==> src/rtl/axi4_burst_read_master.sv <==
// AXI4 read master: turns one (address, beat count) command into INCR bursts split at
// 4 KB and MAX_BURST boundaries, and streams R beats straight through to a consumer.
module axi4_burst_read_master #(
    parameter int unsigned ADDR_W    = 32,
    parameter int unsigned DATA_W    = 32,
    parameter int unsigned CMD_LEN_W = 16,
    parameter int unsigned MAX_BURST = 256
) (
    input  logic                 aclk,
    input  logic                 aresetn,
    input  logic                 cmd_valid,
    output logic                 cmd_ready,
    input  logic [ADDR_W-1:0]    cmd_addr,
    input  logic [CMD_LEN_W-1:0] cmd_beats,
    output logic                 arvalid,
    input  logic                 arready,
    output logic [ADDR_W-1:0]    araddr,
    output logic [7:0]           arlen,
    output logic [2:0]           arsize,
    output logic [1:0]           arburst,
    input  logic                 rvalid,
    output logic                 rready,
    input  logic [DATA_W-1:0]    rdata,
    input  logic [1:0]           rresp,
    input  logic                 rlast,
    output logic                 out_valid,
    input  logic                 out_ready,
    output logic [DATA_W-1:0]    out_data,
    output logic                 out_last,
    output logic                 done,
    output logic                 err_resp,
    output logic                 err_last,
    output logic                 busy
);

    localparam int unsigned SZ    = $clog2(DATA_W / 8);
    localparam int unsigned CNT_W = CMD_LEN_W + 1;
    localparam int unsigned MW    = (CNT_W > 13) ? CNT_W : 13;
    localparam logic [ADDR_W-1:0] ALIGN_MASK = ~(ADDR_W'((64'd1 << SZ) - 64'd1));

    typedef enum logic [2:0] {
        S_IDLE,
        S_CALC,
        S_ADDR,
        S_DATA,
        S_DONE
    } state_t;

    state_t               r_state;
    logic [ADDR_W-1:0]    r_addr;
    logic [CNT_W-1:0]     r_rem;
    logic [8:0]           r_n;
    logic [7:0]           r_cnt;
    logic                 r_cmd_ready;
    logic                 r_busy;
    logic                 r_done;
    logic                 r_err_resp;
    logic                 r_err_last;
    logic                 r_arvalid;
    logic [ADDR_W-1:0]    r_araddr;
    logic [7:0]           r_arlen;

    logic [MW-1:0]        w_btb;
    logic [MW-1:0]        w_rem;
    logic [MW-1:0]        w_lim;
    logic [MW-1:0]        w_n1;
    logic [MW-1:0]        w_n;
    logic                 w_in_data;
    logic                 w_beat;
    logic                 w_burst_end;
    logic                 w_final_burst;

    // Burst size: smallest of remaining beats, beats to the next 4 KB page, and MAX_BURST
    assign w_btb = MW'((13'd4096 - {1'b0, r_addr[11:0]}) >> SZ);
    assign w_rem = MW'(r_rem);
    assign w_lim = MW'(MAX_BURST);
    assign w_n1  = (w_rem < w_btb) ? w_rem : w_btb;
    assign w_n   = (w_n1 < w_lim) ? w_n1 : w_lim;

    // R channel is a zero-latency pass-through while a burst is in flight
    assign w_in_data     = (r_state == S_DATA);
    assign w_beat        = rvalid && rready;
    assign w_burst_end   = (r_cnt == 8'd0);
    assign w_final_burst = (r_rem == CNT_W'(r_n));

    assign rready    = w_in_data && out_ready;
    assign out_valid = w_in_data && rvalid;
    assign out_data  = rdata;
    assign out_last  = out_valid && w_burst_end && w_final_burst;

    assign cmd_ready = r_cmd_ready;
    assign arvalid   = r_arvalid;
    assign araddr    = r_araddr;
    assign arlen     = r_arlen;
    assign arsize    = 3'(SZ);
    assign arburst   = 2'b01;
    assign done      = r_done;
    assign err_resp  = r_err_resp;
    assign err_last  = r_err_last;
    assign busy      = r_busy;

    always_ff @(posedge aclk) begin
        if (!aresetn) begin
            r_state     <= S_IDLE;
            r_addr      <= '0;
            r_rem       <= '0;
            r_n         <= '0;
            r_cnt       <= '0;
            r_cmd_ready <= 1'b0;
            r_busy      <= 1'b0;
            r_done      <= 1'b0;
            r_err_resp  <= 1'b0;
            r_err_last  <= 1'b0;
            r_arvalid   <= 1'b0;
            r_araddr    <= '0;
            r_arlen     <= '0;
        end else begin
            case (r_state)
                S_IDLE: begin
                    r_cmd_ready <= 1'b1;
                    if (cmd_valid && r_cmd_ready) begin
                        r_addr      <= cmd_addr & ALIGN_MASK;
                        r_rem       <= CNT_W'(cmd_beats) + CNT_W'(1);
                        r_err_resp  <= 1'b0;
                        r_err_last  <= 1'b0;
                        r_busy      <= 1'b1;
                        r_cmd_ready <= 1'b0;
                        r_state     <= S_CALC;
                    end
                end
                S_CALC: begin
                    r_araddr  <= r_addr;
                    r_arlen   <= 8'(w_n - MW'(1));
                    r_cnt     <= 8'(w_n - MW'(1));
                    r_n       <= 9'(w_n);
                    r_arvalid <= 1'b1;
                    r_state   <= S_ADDR;
                end
                S_ADDR: begin
                    if (arready) begin
                        r_arvalid <= 1'b0;
                        r_state   <= S_DATA;
                    end
                end
                S_DATA: begin
                    if (w_beat) begin
                        if (rresp != 2'b00) begin
                            r_err_resp <= 1'b1;
                        end
                        // The beat counter, not rlast, decides where a burst ends
                        if (rlast != w_burst_end) begin
                            r_err_last <= 1'b1;
                        end
                        r_cnt <= r_cnt - 8'd1;
                        if (w_burst_end) begin
                            r_rem  <= r_rem - CNT_W'(r_n);
                            r_addr <= r_addr + (ADDR_W'(r_n) << SZ);
                            if (w_final_burst) begin
                                r_done  <= 1'b1;
                                r_state <= S_DONE;
                            end else begin
                                r_state <= S_CALC;
                            end
                        end
                    end
                end
                S_DONE: begin
                    r_done      <= 1'b0;
                    r_busy      <= 1'b0;
                    r_cmd_ready <= 1'b1;
                    r_state     <= S_IDLE;
                end
                default: begin
                    r_state <= S_IDLE;
                end
            endcase
        end
    end

endmodule
==> config.mk <==
export PLATFORM = asap7
export DESIGN_NAME = axi4_burst_read_master
export DESIGN_NICKNAME = d
export VERILOG_FILES = /design/src/rtl/axi4_burst_read_master.sv
export SDC_FILE = /design/constraint.sdc
export NUM_CORES = 1
export LEC_CHECK = 0
export BUFFER_PORTS_ARGS = -buffer_cell BUFx4_ASAP7_75t_R
export CAP_MARGIN = 25
export CORE_MARGIN = 2.5
export CORE_UTILIZATION = 40
export CORNER = TC
export DETAILED_ROUTE_END_ITERATION = 10
export GPL_TIMING_DRIVEN = 1
export PLACE_DENSITY = 0.63
export SYNTH_ARGS = -nofsm -noshare
export SYNTH_HDL_FRONTEND = slang
export SYNTH_SLANG_ARGS = --single-unit
==> constraint.sdc <==
# times in ps, capacitances in fF
create_clock -name aclk -period 740 [get_ports aclk]
set_input_delay 0 -clock aclk [delete_from_list [all_inputs] [get_ports aclk]]
set_output_delay 0 -clock aclk [all_outputs]
set_load 5 [all_outputs]
# Word level (Yosys, flattened, before mapping)
# Cells that the tools add are included.
# Widths: inputs -> output; s select.
# op_classes
add_sub_neg	6
multipliers	0
n_div	0
magnitude_cmp	2
eq_ne	13
shift	0
n_mux	35
n_bitwise	0
reduce_logical	22
# op_table
op	n
$mux 32	3
$mux 17	4
$pmux 32 s2	1
$pmux 17 s2	1
$add 32x11->32	1
$reduce_and 4->1	5
$add 16x1->17 const B	1
$eq 17x9->1	1
$lt 17x15->1	1
$lt 17x9->1 const B	1
$sub 17x9->17	1
$pmux 8 s2	1
$sub 8x1->8 const B	2
$mux 3	5
$sub 13x12->14 const A	1
$pmux 1 s2	6
$pmux 3 s4	1
$reduce_bool 2->1	6
$mux 1	11
$ne 2x1->1 const B	5
$mux 9	1
$logic_not 8->1	1
$mux 8	1
$eq 3x2->1 const B	2
other kinds (7)	15
# totals
register_bits	115
latchBits	0
ramBits	0
rom_bits	0
inputBits	89
output_inout_bits	86
wordCells	91
memories	0

# Logic depth before layout (Yosys ltp)
# Gate-level depths: netlist of the first run.
# depth
word_depth	7
ltp_mapped	22
depth_no_buf	21

# Least setup slack after synthesis of the first run
# No wires, ideal clock.
# synth_path
path_kind	flip-flop to flip-flop
startpoint	reg r_addr[2]
endpoint	reg r_addr[30]
setup_ps	17.2
arrival_time_ps	730.5
slack_ps	-7.7
stages_incl_launch_ff	23
path_buffers	1
cell_sequence	DFFHQNx1 > BUFx2 > NOR2x1 > FAx1 > MAJx2 > MAJx2 > MAJx2 > MAJx2 > MAJx2 > MAJx2 > INVx1 > FAx1 > OR3x1 > OR5x1 > OR5x1 > OR4x1 > OR2x2 > OR3x1 > NOR2x1 > AND2x2 > AO22x1 > AO32x1 > AND2x2
# synth_via
elab_chain_cells	4
# synth_rtl
element	line_no	text
from (decl)	50	logic [ADDR_W-1:0] r_addr;
from (signal assigned)	122	r_addr <= cmd_addr & ALIGN_MASK;
from (signal assigned)	157	r_addr <= r_addr + (ADDR_W'(r_n) << SZ);
$add 32x11->32	157	
$mux 32	155	if (w_burst_end) begin
$mux 32	146	if (w_beat) begin
$pmux 32 s2	118	case (r_state)
# No other way between the ends. The select of a mux whose other input is x is not followed.
# A chain may end at the register's enable or synchronous reset.

# Worst setup path after layout of the first run
# layout_path
startpoint	reg r_n[1]
endpoint	reg r_addr[30]
# layout_via
elab_chain_cells	4
# layout_rtl
element	line_no	text
from (decl)	52	logic [8:0] r_n;
from (signal assigned)	135	r_n <= 9'(w_n);
$add 32x11->32	157	
$mux 32	155	
$mux 32	146	
$pmux 32 s2	118	
# No other way between the ends. The select of a mux whose other input is x is not followed.

==> results of run 1 <==
## per-stage QoR
step	worst slack, ps	cell area (sq um)	cells	power (uW)	hold slack [ps]
floorplan	3.86	116	973	1180	22.0
global placement	25.1	122	1102	1280	0.103
detailed placement	17.1	122	1102	1280	0.103
CTS	15.4	129	1175	1400	0.103
global route	2.51	130	1179	1450	0.113
finish	25.2	130	1179	1400	0.102
## state kept, by name, indices dropped and copies added, names as in the netlist, 3 cells and up
signal and cells:
r_rem 17, araddr 30, r_n 9, r_cnt 8, r_addr 30, arlen 8, r_state 3
## routing by layer
layer	global-route usage, %	vias up
M1	-	3435
M2	15.5	4604
M3	12.5	398
M4	1.82	128
M5	1.81	18
M6	0.265	0
M7	0	-
## synth_stat cells (2+ instances only)
library cell,instances
AO22x1,6
OA21x2,52
XOR2x2,11
MAJx2,25
OA33x2,2
AND2x2,53
NOR2x1,14
AO21x1,60
AOI211x1,11
NAND2x1,78
AND4x2,2
AND5x1,4
FAx1,5
OR4x1,5
OAI21x1,17
OR3x1,28
NOR3x1,2
OAI22x1,3
AOI22x1,2
INVx1,115
AO221x1,3
XNOR2x2,41
DFFHQNx1,111
AND4x1,13
AOI21x1,19
NOR2x2,2
BUFx2,102
AND3x1,46
BUFx6f,4
OR2x2,12
OR5x1,2
OA211x2,72
AO32x1,24
BUFx4f,2
BUFx3,3
AND5x2,3
## final cells by class
type,count,area [sq um],share of cell area [%]
multi-input cells,629,69.3,53.5
flip-flops and latches,111,32.4,25.0
repair buffers,177,16.1,12.5
inverters,115,5.03,3.88
well taps,124,3.62,2.79
clock buffers,12,1.87,1.44
clock inverters,4,0.889,0.687
tie cells,7,0.306,0.236
## critical path, delay by kind of cell, from the launching register on
| kind | cells | cell delay (ps) |
|---|---|---|
| buffers and inverters | 2 | 35 |
| AOI/OAI and AO/OA | 2 | 46 |
| DFF | 1 | 59 |
| and+or+nand+nor | 9 | 319 |
| adders and majority gates | 8 | 243 |
## kinds of logic (layout without fill, tap and decap cells)
logic type / Yosys count / in the layout / synth area share [%]
AO/OA/AOI/OAI: 279 / 279 / 27.4
buffers and inverters: 226 / 308 / 11.7
flip-flops: 111 / 111 / 28.1
adder cells (fa/ha/maj): 30 / 30 / 3.73
other: 2 / 7 / 0.0759
XOR/XNOR: 54 / 54 / 7.53
AND/OR/NAND/NOR: 266 / 266 / 21.4
## power by group through the flow
| stage | Clock (uW) | Combinational, uW | Sequential, uW |
|---|---|---|---|
| 6_report | 122 | 891 | 385 |
| 5_1_grt | 129 | 935 | 391 |
| 4_1_cts | 123 | 893 | 385 |
| 3_5_place_dp | 0 | 884 | 395 |
| 3_3_place_gp | 0 | 883 | 395 |
| 2_1_floorplan | 0 | 820 | 359 |
## worst max-delay path by stage
| stage | from | to | slack (ps) | depth (start not counted) |
|---|---|---|---|---|
| 6_report | r_n[1] | r_addr[30] | 25 | 21 |
| 3_3_place_gp | r_n[1] | r_addr[30] | 25 | 21 |
| 2_1_floorplan | r_addr[2] | r_addr[30] | 4 | 22 |
| 3_5_place_dp | r_n[1] | r_addr[30] | 17 | 21 |
| 4_1_cts | r_n[1] | r_addr[30] | 15 | 21 |
| 5_1_grt | r_n[1] | r_addr[30] | 3 | 21 |
## cell usage in the layout, fill, tap and decap left out, drive strengths merged
master | Yosys | final
AND2 | 53 | 53
AND3 | 46 | 46
AND4 | 15 | 15
AND5 | 7 | 7
AO21 | 61 | 61
AO211 | 1 | 1
AO22 | 7 | 7
AO221 | 3 | 3
AO31 | 1 | 1
AO32 | 24 | 24
AOI21 | 19 | 19
AOI211 | 11 | 11
AOI22 | 2 | 2
AOI221 | 1 | 1
BUF | 111 | 189
CKINVDC | 0 | 2
DFFHQN | 111 | 111
FA | 5 | 5
INV | 115 | 117
MAJ | 25 | 25
NAND2 | 78 | 78
NOR2 | 16 | 16
NOR3 | 2 | 2
OA21 | 52 | 52
OA211 | 72 | 72
OA22 | 1 | 1
OA221 | 1 | 1
OA31 | 1 | 1
OA33 | 2 | 2
OAI21 | 17 | 17
OAI22 | 3 | 3
OR2 | 13 | 13
OR3 | 28 | 28
OR4 | 6 | 6
OR5 | 2 | 2
TIEHI | 1 | 2
TIELO | 1 | 5
XNOR2 | 42 | 42
XOR2 | 12 | 12
## what timing repair did
action | CTS | global route
setup buffers | 0 | 1
hold buffers | 57 | 3
endpoints found under the hold margin | 40 | 3
endpoints found under the setup margin | 0 | 2
==> flow_metrics.env, run 1 <==
export IMPL_power_density_nw_per_um2=10800
export IMPL_port_buffers=101
export IMPL_die_y_um=22.0
export IMPL_start_util_pct=40.8
export IMPL_crit_top_cell="MAJx2"
export IMPL_wirelength_mm=2.69
export IMPL_highest_layer="M6"
export IMPL_path_cells="INVx1 > FAx1 > MAJx2 > MAJx2 > MAJx2 > MAJx2 > MAJx2 > MAJx2 > INVx1 > FAx1 > OR3x1 > OR5x1 > OR5x1 > OR4x1 > OR2x2 > OR3x1 > NOR2x1 > AND2x2 > AO22x1 > AO32x1 > AND2x2"
export IMPL_clk_latency_ps=71
export IMPL_dp_hpwl_mm=1.95
export IMPL_worstPathRequired_ps=801
export IMPL_gp_congestion=0.542
export IMPL_worst_slew_pin_slew_ps=240
export IMPL_vias=8583
export IMPL_fin_worst_skew_ps=6.16
export IMPL_min_to="out_data[7]"
export IMPL_first_pass_iters=4
export IMPL_timing_fmax_mhz=1400
export IMPL_grt_pass1_vias=7834
export IMPL_drv_cap=0
export IMPL_numCtsBuffers=9
export IMPL_core_sq_um=283
export IMPL_chipWidth_um=22.0
export IMPL_fin_crit_sh_pct=96.6
export IMPL_synth_seq_cells=111
export IMPL_worst_path_max_fanout=4
export IMPL_wl_per_cell_um=2.28
export IMPL_p_leak_uw=0.119
export IMPL_post_cts_resized=0
export IMPL_wl_m2_mm=1.13
export IMPL_hp_class="in2out"
export IMPL_cp_slowest_stage_delay_ps=59
export IMPL_insertedDiodeCount=0
export IMPL_htreeDepth=3
export IMPL_hold_path_startpoint="rdata[7]"
export IMPL_cp_slowest_cell="DFFHQNx1"
export IMPL_synthCells=968
export IMPL_initialDrtViolationCount=188
export IMPL_grt_max_degree=95
export IMPL_r2r_slack_ps=25
export IMPL_antenna_left=0
export IMPL_pwr_share_seq_pct=27.6
export IMPL_overflow=0
export IMPL_post_route_util_pct=45.8
export IMPL_yosysUniqueCellTypes=50
export IMPL_timing_rr_end="r_addr[30]"
export IMPL_pwr_share_clk_pct=8.7
export IMPL_tritoncts="built"
export IMPL_setup_tns_final_ps=0
export IMPL_ir_worst_vdd_v=0.00264
export IMPL_synth_top_area_share_pct=28.1
export IMPL_ys_seq_area_share_pct=28.1
export IMPL_nFillCells=1471
export IMPL_synthFlopType="DFFHQNx1"
export IMPL_fin_crit_ps=715
export IMPL_crit_type="reg2reg"
export IMPL_syn_avg_cell_area_sq_um=0.119
export IMPL_switching_share_pct=42.9
export IMPL_cts_sinks=111
export IMPL_drc_errors=0
export IMPL_wl_m3_mm=1.23
export IMPL_io_pins=175
export IMPL_synth_top_area_cell="DFFHQNx1"
export IMPL_area_delta_synth_final_pct=12.3
export IMPL_endpoint_kind="register"
export IMPL_whs_path_depth=0
export IMPL_p_switching_uw=599
export IMPL_rows=62
export IMPL_clkTransAtPathRegs_ps=34
export IMPL_relSlewSlack_pct=25.0
export IMPL_track_usage_pct=6.55
export IMPL_wl_m4_um=215
export IMPL_yosysWarnings=1
export IMPL_slew_viol_final=0
export IMPL_cp_arrival_ps=775
export IMPL_final_hold_viol_count=0
export IMPL_grt_setup_unrepaired="false"
export IMPL_cts_root_buffer="BUFx4"
export IMPL_cp_start_kind="register"
export IMPL_drive_gt1_share_pct=45.2
export IMPL_die_area_sq_um=483
export IMPL_synthArstFlopShare_pct=0
export IMPL_grt_pass1_wl_mm=4.15
export IMPL_status="complete, no violations"
export IMPL_rr_startpoint="r_n[1]"
export IMPL_clk_path_buf_depth=2
export IMPL_synthesis_area_sq_um=115
export IMPL_synth_area_leaders="DFFHQNx1 28%, OA211x2 7.3%, BUFx2 6.4%, NAND2x1 5.9%, XNOR2x2 5.7%"
export IMPL_setup_violations=0
export IMPL_fin_nets=1144
export IMPL_reg2reg_depth=21
export IMPL_vias_per_cell=7.28
export IMPL_p_comb_share_pct=63.7
export IMPL_internal_power_uw=799
(Power assumes the default switching activity.)
==> run 2: changes to the inputs <==
CORE_MARGIN = 0.75   (was 2.5)
RECOVER_POWER = 50   (was unset)
TNS_END_PERCENT = 100   (was unset)
==> run 2 against run 1 <==
  * The run now ends with hold timing unresolved
  * Register-to-register slack lost 4 ps
  * Sequential cell count unchanged
  * Sequential power is essentially flat
  * Final area is 0.28% higher
  * Largest power group unchanged
  * Final cell count rose by 0.25%
  * Non-clock buffer count up 3
  * Worst hold slack got worse by 1.7 ps
  * Clock power is 7% lower
  * First-iteration DRC count up 4.3%
  * Total power is 0.57% lower
==> flow_metrics.env, run 2 (synthesis results as in run 1) <==
export IMPL_status="finished, violations left"
export IMPL_violations="hold timing"
export IMPL_crit_type="reg2reg"
export IMPL_whs_path_depth=2
export IMPL_worstPathRequired_ps=803
export IMPL_numCtsBuffers=9
export IMPL_drc_errors=0
export IMPL_final_hold_viol_count=1
export IMPL_final_common_cell="INVx1"
export IMPL_reg2reg_depth=21
export IMPL_clkTransAtPathRegs_ps=35
export IMPL_p_leak_uw=0.120
export IMPL_fin_worst_skew_ps=8.84
export IMPL_clk_latency_ps=74
export IMPL_wirelength_mm=2.50
export IMPL_vias=8732
export IMPL_dp_hpwl_mm=1.71
export IMPL_whs_ps=-1.59
export IMPL_insertedDiodeCount=0
export IMPL_pwr_share_clk_pct=8.2
export IMPL_htreeDepth=3
export IMPL_worst_path_max_fanout=4
export IMPL_timing_fmax_mhz=1390
export IMPL_port_buffers=101
export IMPL_pwr_share_seq_pct=27.7
export IMPL_fin_crit_sh_pct=97.1
export IMPL_final_cell_mix="114 x INVx1, 111 x DFFHQNx1, 110 x BUFx4"
export IMPL_antenna_left=0
export IMPL_die_y_um=18.5
export IMPL_wl_per_cell_um=2.11
export IMPL_wl_m3_mm=1.17
export IMPL_relSlewSlack_pct=24.7
export IMPL_cts_sinks=111
export IMPL_dpl_cell_area_sq_um=122
export IMPL_timing_final_ws_setup_ps=21.3
export IMPL_post_route_util_pct=45.8
export IMPL_clk_path_buf_depth=2
export IMPL_internal_power_uw=788
export IMPL_p_switching_uw=602
export IMPL_fin_crit_ps=719
export IMPL_highest_layer="M6"
export IMPL_ir_worst_vdd_v=0.00231
export IMPL_initialDrtViolationCount=196
export IMPL_post_route_cell_area_sq_um=130
export IMPL_rows=62
export IMPL_setup_tns_final_ps=0
export IMPL_grt_setup_unrepaired="false"
export IMPL_wl_m4_um=194
export IMPL_overflow=0
export IMPL_area_delta_synth_final_pct=12.6
export IMPL_grt_max_degree=95
export IMPL_switching_share_pct=43.3
export IMPL_wl_m2_mm=1.06
export IMPL_cp_arrival_ps=781
export IMPL_io_pins=175
export IMPL_endpoint_kind="register"
export IMPL_tritoncts="built"
export IMPL_chipWidth_um=18.5
export IMPL_pre_cts_slack_ps=7.17
export IMPL_track_usage_pct=8.75
export IMPL_fin_nets=1147
export IMPL_first_pass_iters=4
export IMPL_grt_pass1_vias=7910
export IMPL_worst_slew_pin_slew_ps=241
export IMPL_die_area_sq_um=341
export IMPL_cts_root_buffer="BUFx4"
export IMPL_drive_gt1_share_pct=45.5
export IMPL_power_density_nw_per_um2=10700
export IMPL_gp_congestion=0.547
export IMPL_grt_pass1_wl_mm=3.91
export IMPL_p_comb_share_pct=64.1
export IMPL_cp_start_kind="register"
export IMPL_slew_viol_final=0
export IMPL_vias_per_cell=7.39
export IMPL_setup_violations=0
export IMPL_core_sq_um=284
export IMPL_start_util_pct=40.6
export IMPL_hp_class="in2reg"
export IMPL_drv_cap=0
run 2: final timing paths:
path                endpoint     from  slack, ps
hold / removal       arvalid  aresetn         -2
hold reg to reg         busy     busy         67
setup / recovery  r_addr[30]   r_n[1]         21
setup reg to reg  r_addr[30]   r_n[1]         21
run 2: cell type report:
| cell class | instances | area, sq um |
|---|---|---|
| Fill cell | 1455 | 154 |
| Multi-Input combinational cell | 629 | 69.3 |
| Sequential cell | 111 | 32.4 |
| Timing Repair Buffer | 180 | 16.5 |
| Inverter | 115 | 5.04 |
| Tap cell | 124 | 3.62 |
| Clock buffer | 11 | 1.47 |
| Clock inverter | 5 | 1.24 |
| Tie cell | 7 | 0.306 |
run 2: layer usage:
layer  global-route usage (%)  vias up
M7                          0        -
M6                      0.111        0
M5                       2.01       14
M4                       1.83      119
M3                       17.1      426
M2                       21.5     4733
M1                          -     3440
run 2: metrics by stage:
| stage | hold slack (ps) | power, uW | cells |
|---|---|---|---|
| 2_1_floorplan | 22.0 | 1180 | 973 |
| 3_3_place_gp | 0.103 | 1270 | 1101 |
| 3_5_place_dp | 0.103 | 1270 | 1101 |
| 4_1_cts | 0.103 | 1390 | 1177 |
| 5_1_grt | 0.114 | 1440 | 1182 |
| 6_report | -1.59 | 1390 | 1182 |
run 2: timing repair:
item | 4_1_cts | 5_1_grt
endpoints found under the setup margin | 0 | 2
setup buffers | 0 | 3
hold buffers | 60 | 1
hold endpoints to repair | 39 | 1
gates resized for setup | 0 | 1
run 2: power groups by stage:
stage	logic, uW	clock network (uW)	registers [uW]
6_report	892	114	385
5_1_grt	930	119	391
4_1_cts	889	115	385
3_5_place_dp	880	0	394
3_3_place_gp	878	0	394
2_1_floorplan	820	0	359
run 2: critical path: stages, from the launching register on:
cell and delay [ps]:
DFFHQNx1 59, INVx1 22, FAx1 30, MAJx2 39, MAJx2 31, MAJx2 29
MAJx2 31, MAJx2 31, MAJx2 30, INVx2 10, FAx1 25, OR3x1 45
OR5x1 55, OR5x1 52, OR4x1 43, OR2x2 30, OR3x1 35, NOR2x1 19
AND2x2 25, AO22x1 22, AO32x1 24, AND2x2 20
==> run 3: changes to the inputs <==
CAP_MARGIN = 20   (was 25)
CTS_BUF_LIST = BUFx8_ASAP7_75t_R BUFx16f_ASAP7_75t_R   (was unset)
==> run 3 against run 2 <==
  * The run now ends clean
  * Clock skew shrank 2.7 ps
  * Worst hold slack gained 1.7 ps
  * Combinational power shrank 0.7%
  * Worst setup slack gained 0.76 ps
  * Critical path type unchanged
  * Critical path depth is the same
  * Register-to-register slack is essentially flat
  * Final cell count shrank 3.6%
  * Clock power grew 17%
  * Sequential cell count is the same
  * Sequential share of layout area grew 0.55 points
  * Non-clock buffer count shrank 43
==> flow_metrics.env, run 3 (synthesis results as in run 1) <==
export IMPL_start_util_pct=40.6
export IMPL_pre_cts_slack_ps=7.17
export IMPL_worst_path_max_fanout=5
export IMPL_drive_gt1_share_pct=43.2
export IMPL_htreeDepth=3
export IMPL_tritoncts="built"
export IMPL_critPathBufInv=2
export IMPL_drc_errors=0
export IMPL_setup_violations=0
export IMPL_endpoint_kind="register"
export IMPL_timing_fmax_mhz=1390
export IMPL_relSlewSlack_pct=20.1
export IMPL_path_cells="INVx1 > FAx1 > MAJx2 > MAJx2 > MAJx2 > MAJx2 > MAJx2 > MAJx2 > INVx2 > FAx1 > OR3x1 > OR5x1 > OR5x1 > OR4x1 > OR2x2 > OR3x1 > NOR2x1 > AND2x2 > AO22x1 > AO32x1 > AND2x2"
export IMPL_dp_hpwl_mm=1.71
export IMPL_fin_worst_skew_ps=6.15
export IMPL_port_buffers=101
export IMPL_io_pins=175
export IMPL_die_area_sq_um=341
export IMPL_post_route_util_pct=44.8
export IMPL_area_delta_synth_final_pct=10.2
export IMPL_vias_per_cell=7.50
export IMPL_clk_latency_ps=60
export IMPL_drv_cap=0
export IMPL_insertedDiodeCount=0
export IMPL_vias=8542
export IMPL_cp_slowest_stage_delay_ps=55
export IMPL_hp_class="in2out"
export IMPL_first_pass_iters=4
export IMPL_cts_sinks=111
export IMPL_setup_tns_final_ps=0
export IMPL_crit_family="simple AND/OR/NAND/NOR gates"
export IMPL_grt_pass1_vias=7672
export IMPL_fin_nets=1104
export IMPL_wl_per_cell_um=2.17
export IMPL_clk_path_buf_depth=2
export IMPL_ir_worst_vdd_v=0.00231
export IMPL_cp_depth=21
export IMPL_numCtsBuffers=9
export IMPL_reg2reg_depth=21
export IMPL_cp_arrival_ps=767
export IMPL_die_y_um=18.5
export IMPL_worstPathRequired_ps=789
export IMPL_cp_slowest_cell="DFFHQNx1"
export IMPL_final_cell_mix="114 x INVx1, 111 x DFFHQNx1, 101 x BUFx4"
export IMPL_track_usage_pct=8.69
export IMPL_final_common_cell="INVx1"
export IMPL_slew_viol_final=0
export IMPL_fin_crit_sh_pct=97.0
export IMPL_overflow=0
export IMPL_final_hold_viol_count=0
export IMPL_fin_crit_ps=718
export IMPL_core_sq_um=284
export IMPL_grt_max_degree=95
export IMPL_crit_top_cell="MAJx2"
export IMPL_power_density_nw_per_um2=11000
export IMPL_gp_congestion=0.547
export IMPL_clkTransAtPathRegs_ps=24
export IMPL_rows=62
export IMPL_r2r_slack_ps=22
export IMPL_worst_slew_pin_slew_ps=256
export IMPL_grt_setup_unrepaired="false"
export IMPL_status="complete, no violations"
export IMPL_cp_start_kind="register"
export IMPL_chipWidth_um=18.5
export IMPL_timing_final_ws_setup_ps=22.0
export IMPL_initialDrtViolationCount=219
export IMPL_whs_path_depth=0
export IMPL_crit_type="reg2reg"
export IMPL_antenna_left=0
export IMPL_cts_root_buffer="BUFx8"
export IMPL_p_leak_uw=0.117
export IMPL_grt_pass1_wl_mm=3.86
export IMPL_wirelength_mm=2.47
==> run 3: report_power, final <==
part	leakage, uW	internal (uW)	switching, uW
clock	0.00376	61.2	72.2
sequential	0.0248	304	81.2
combinational	0.0883	437	449
==> run 3: area by class of cell <==
class	count	area, sq um
clock buffers	11	2.07
clock inverters	5	1.24
repair buffers	137	13.2
inverters	115	5.04
tie cells	7	0.306
well taps	124	3.62
fillers	1441	157
multi-input cells	629	69.3
flip-flops and latches	111	32.4
==> run 3: timing repair <==
item / in CTS / in global routing
endpoints found under the setup margin: 0 / 2
resized for setup: 0 / 1
hold buffers: 18 / 1
setup buffers: 0 / 3
hold endpoints to repair: 18 / 1
==> run 3: worst paths after layout <==
path | end | from
hold / removal | out_data[20] | rdata[20]
setup / recovery | r_addr[30] | r_n[1]
setup reg to reg | r_addr[30] | r_n[1]
hold reg to reg | busy | busy
==> run 3: worst register-to-register path, stage by stage (launching register included) <==
cell and delay, ps:
DFFHQNx1 55, INVx1 21, FAx1 30, MAJx2 39
MAJx2 31, MAJx2 30, MAJx2 30, MAJx2 31
MAJx2 30, INVx2 10, FAx1 25, OR3x1 47
OR5x1 55, OR5x1 52, OR4x1 43, OR2x2 30
OR3x1 36, NOR2x1 20, AND2x2 25, AO22x1 22
AO32x1 25, AND2x2 20
==> run 3: per-layer routing <==
layer  wire length [um]  track usage (%)
M3                 1140             16.7
M7                    0                0
M6                    1            0.111
M2                 1070             21.5
M4                  181             1.79
M5                   82             2.39
==> run 3: per-stage QoR <==
stage               hold slack, ps  power, uW  cells  instance area (sq um)
global route                 0.114       1460   1139                    127
detailed placement           0.103       1270   1101                    122
global placement             0.103       1270   1101                    122
finish                       0.102       1400   1139                    127
CTS                          0.103       1400   1135                    127
floorplan                     22.0       1180    973                    116
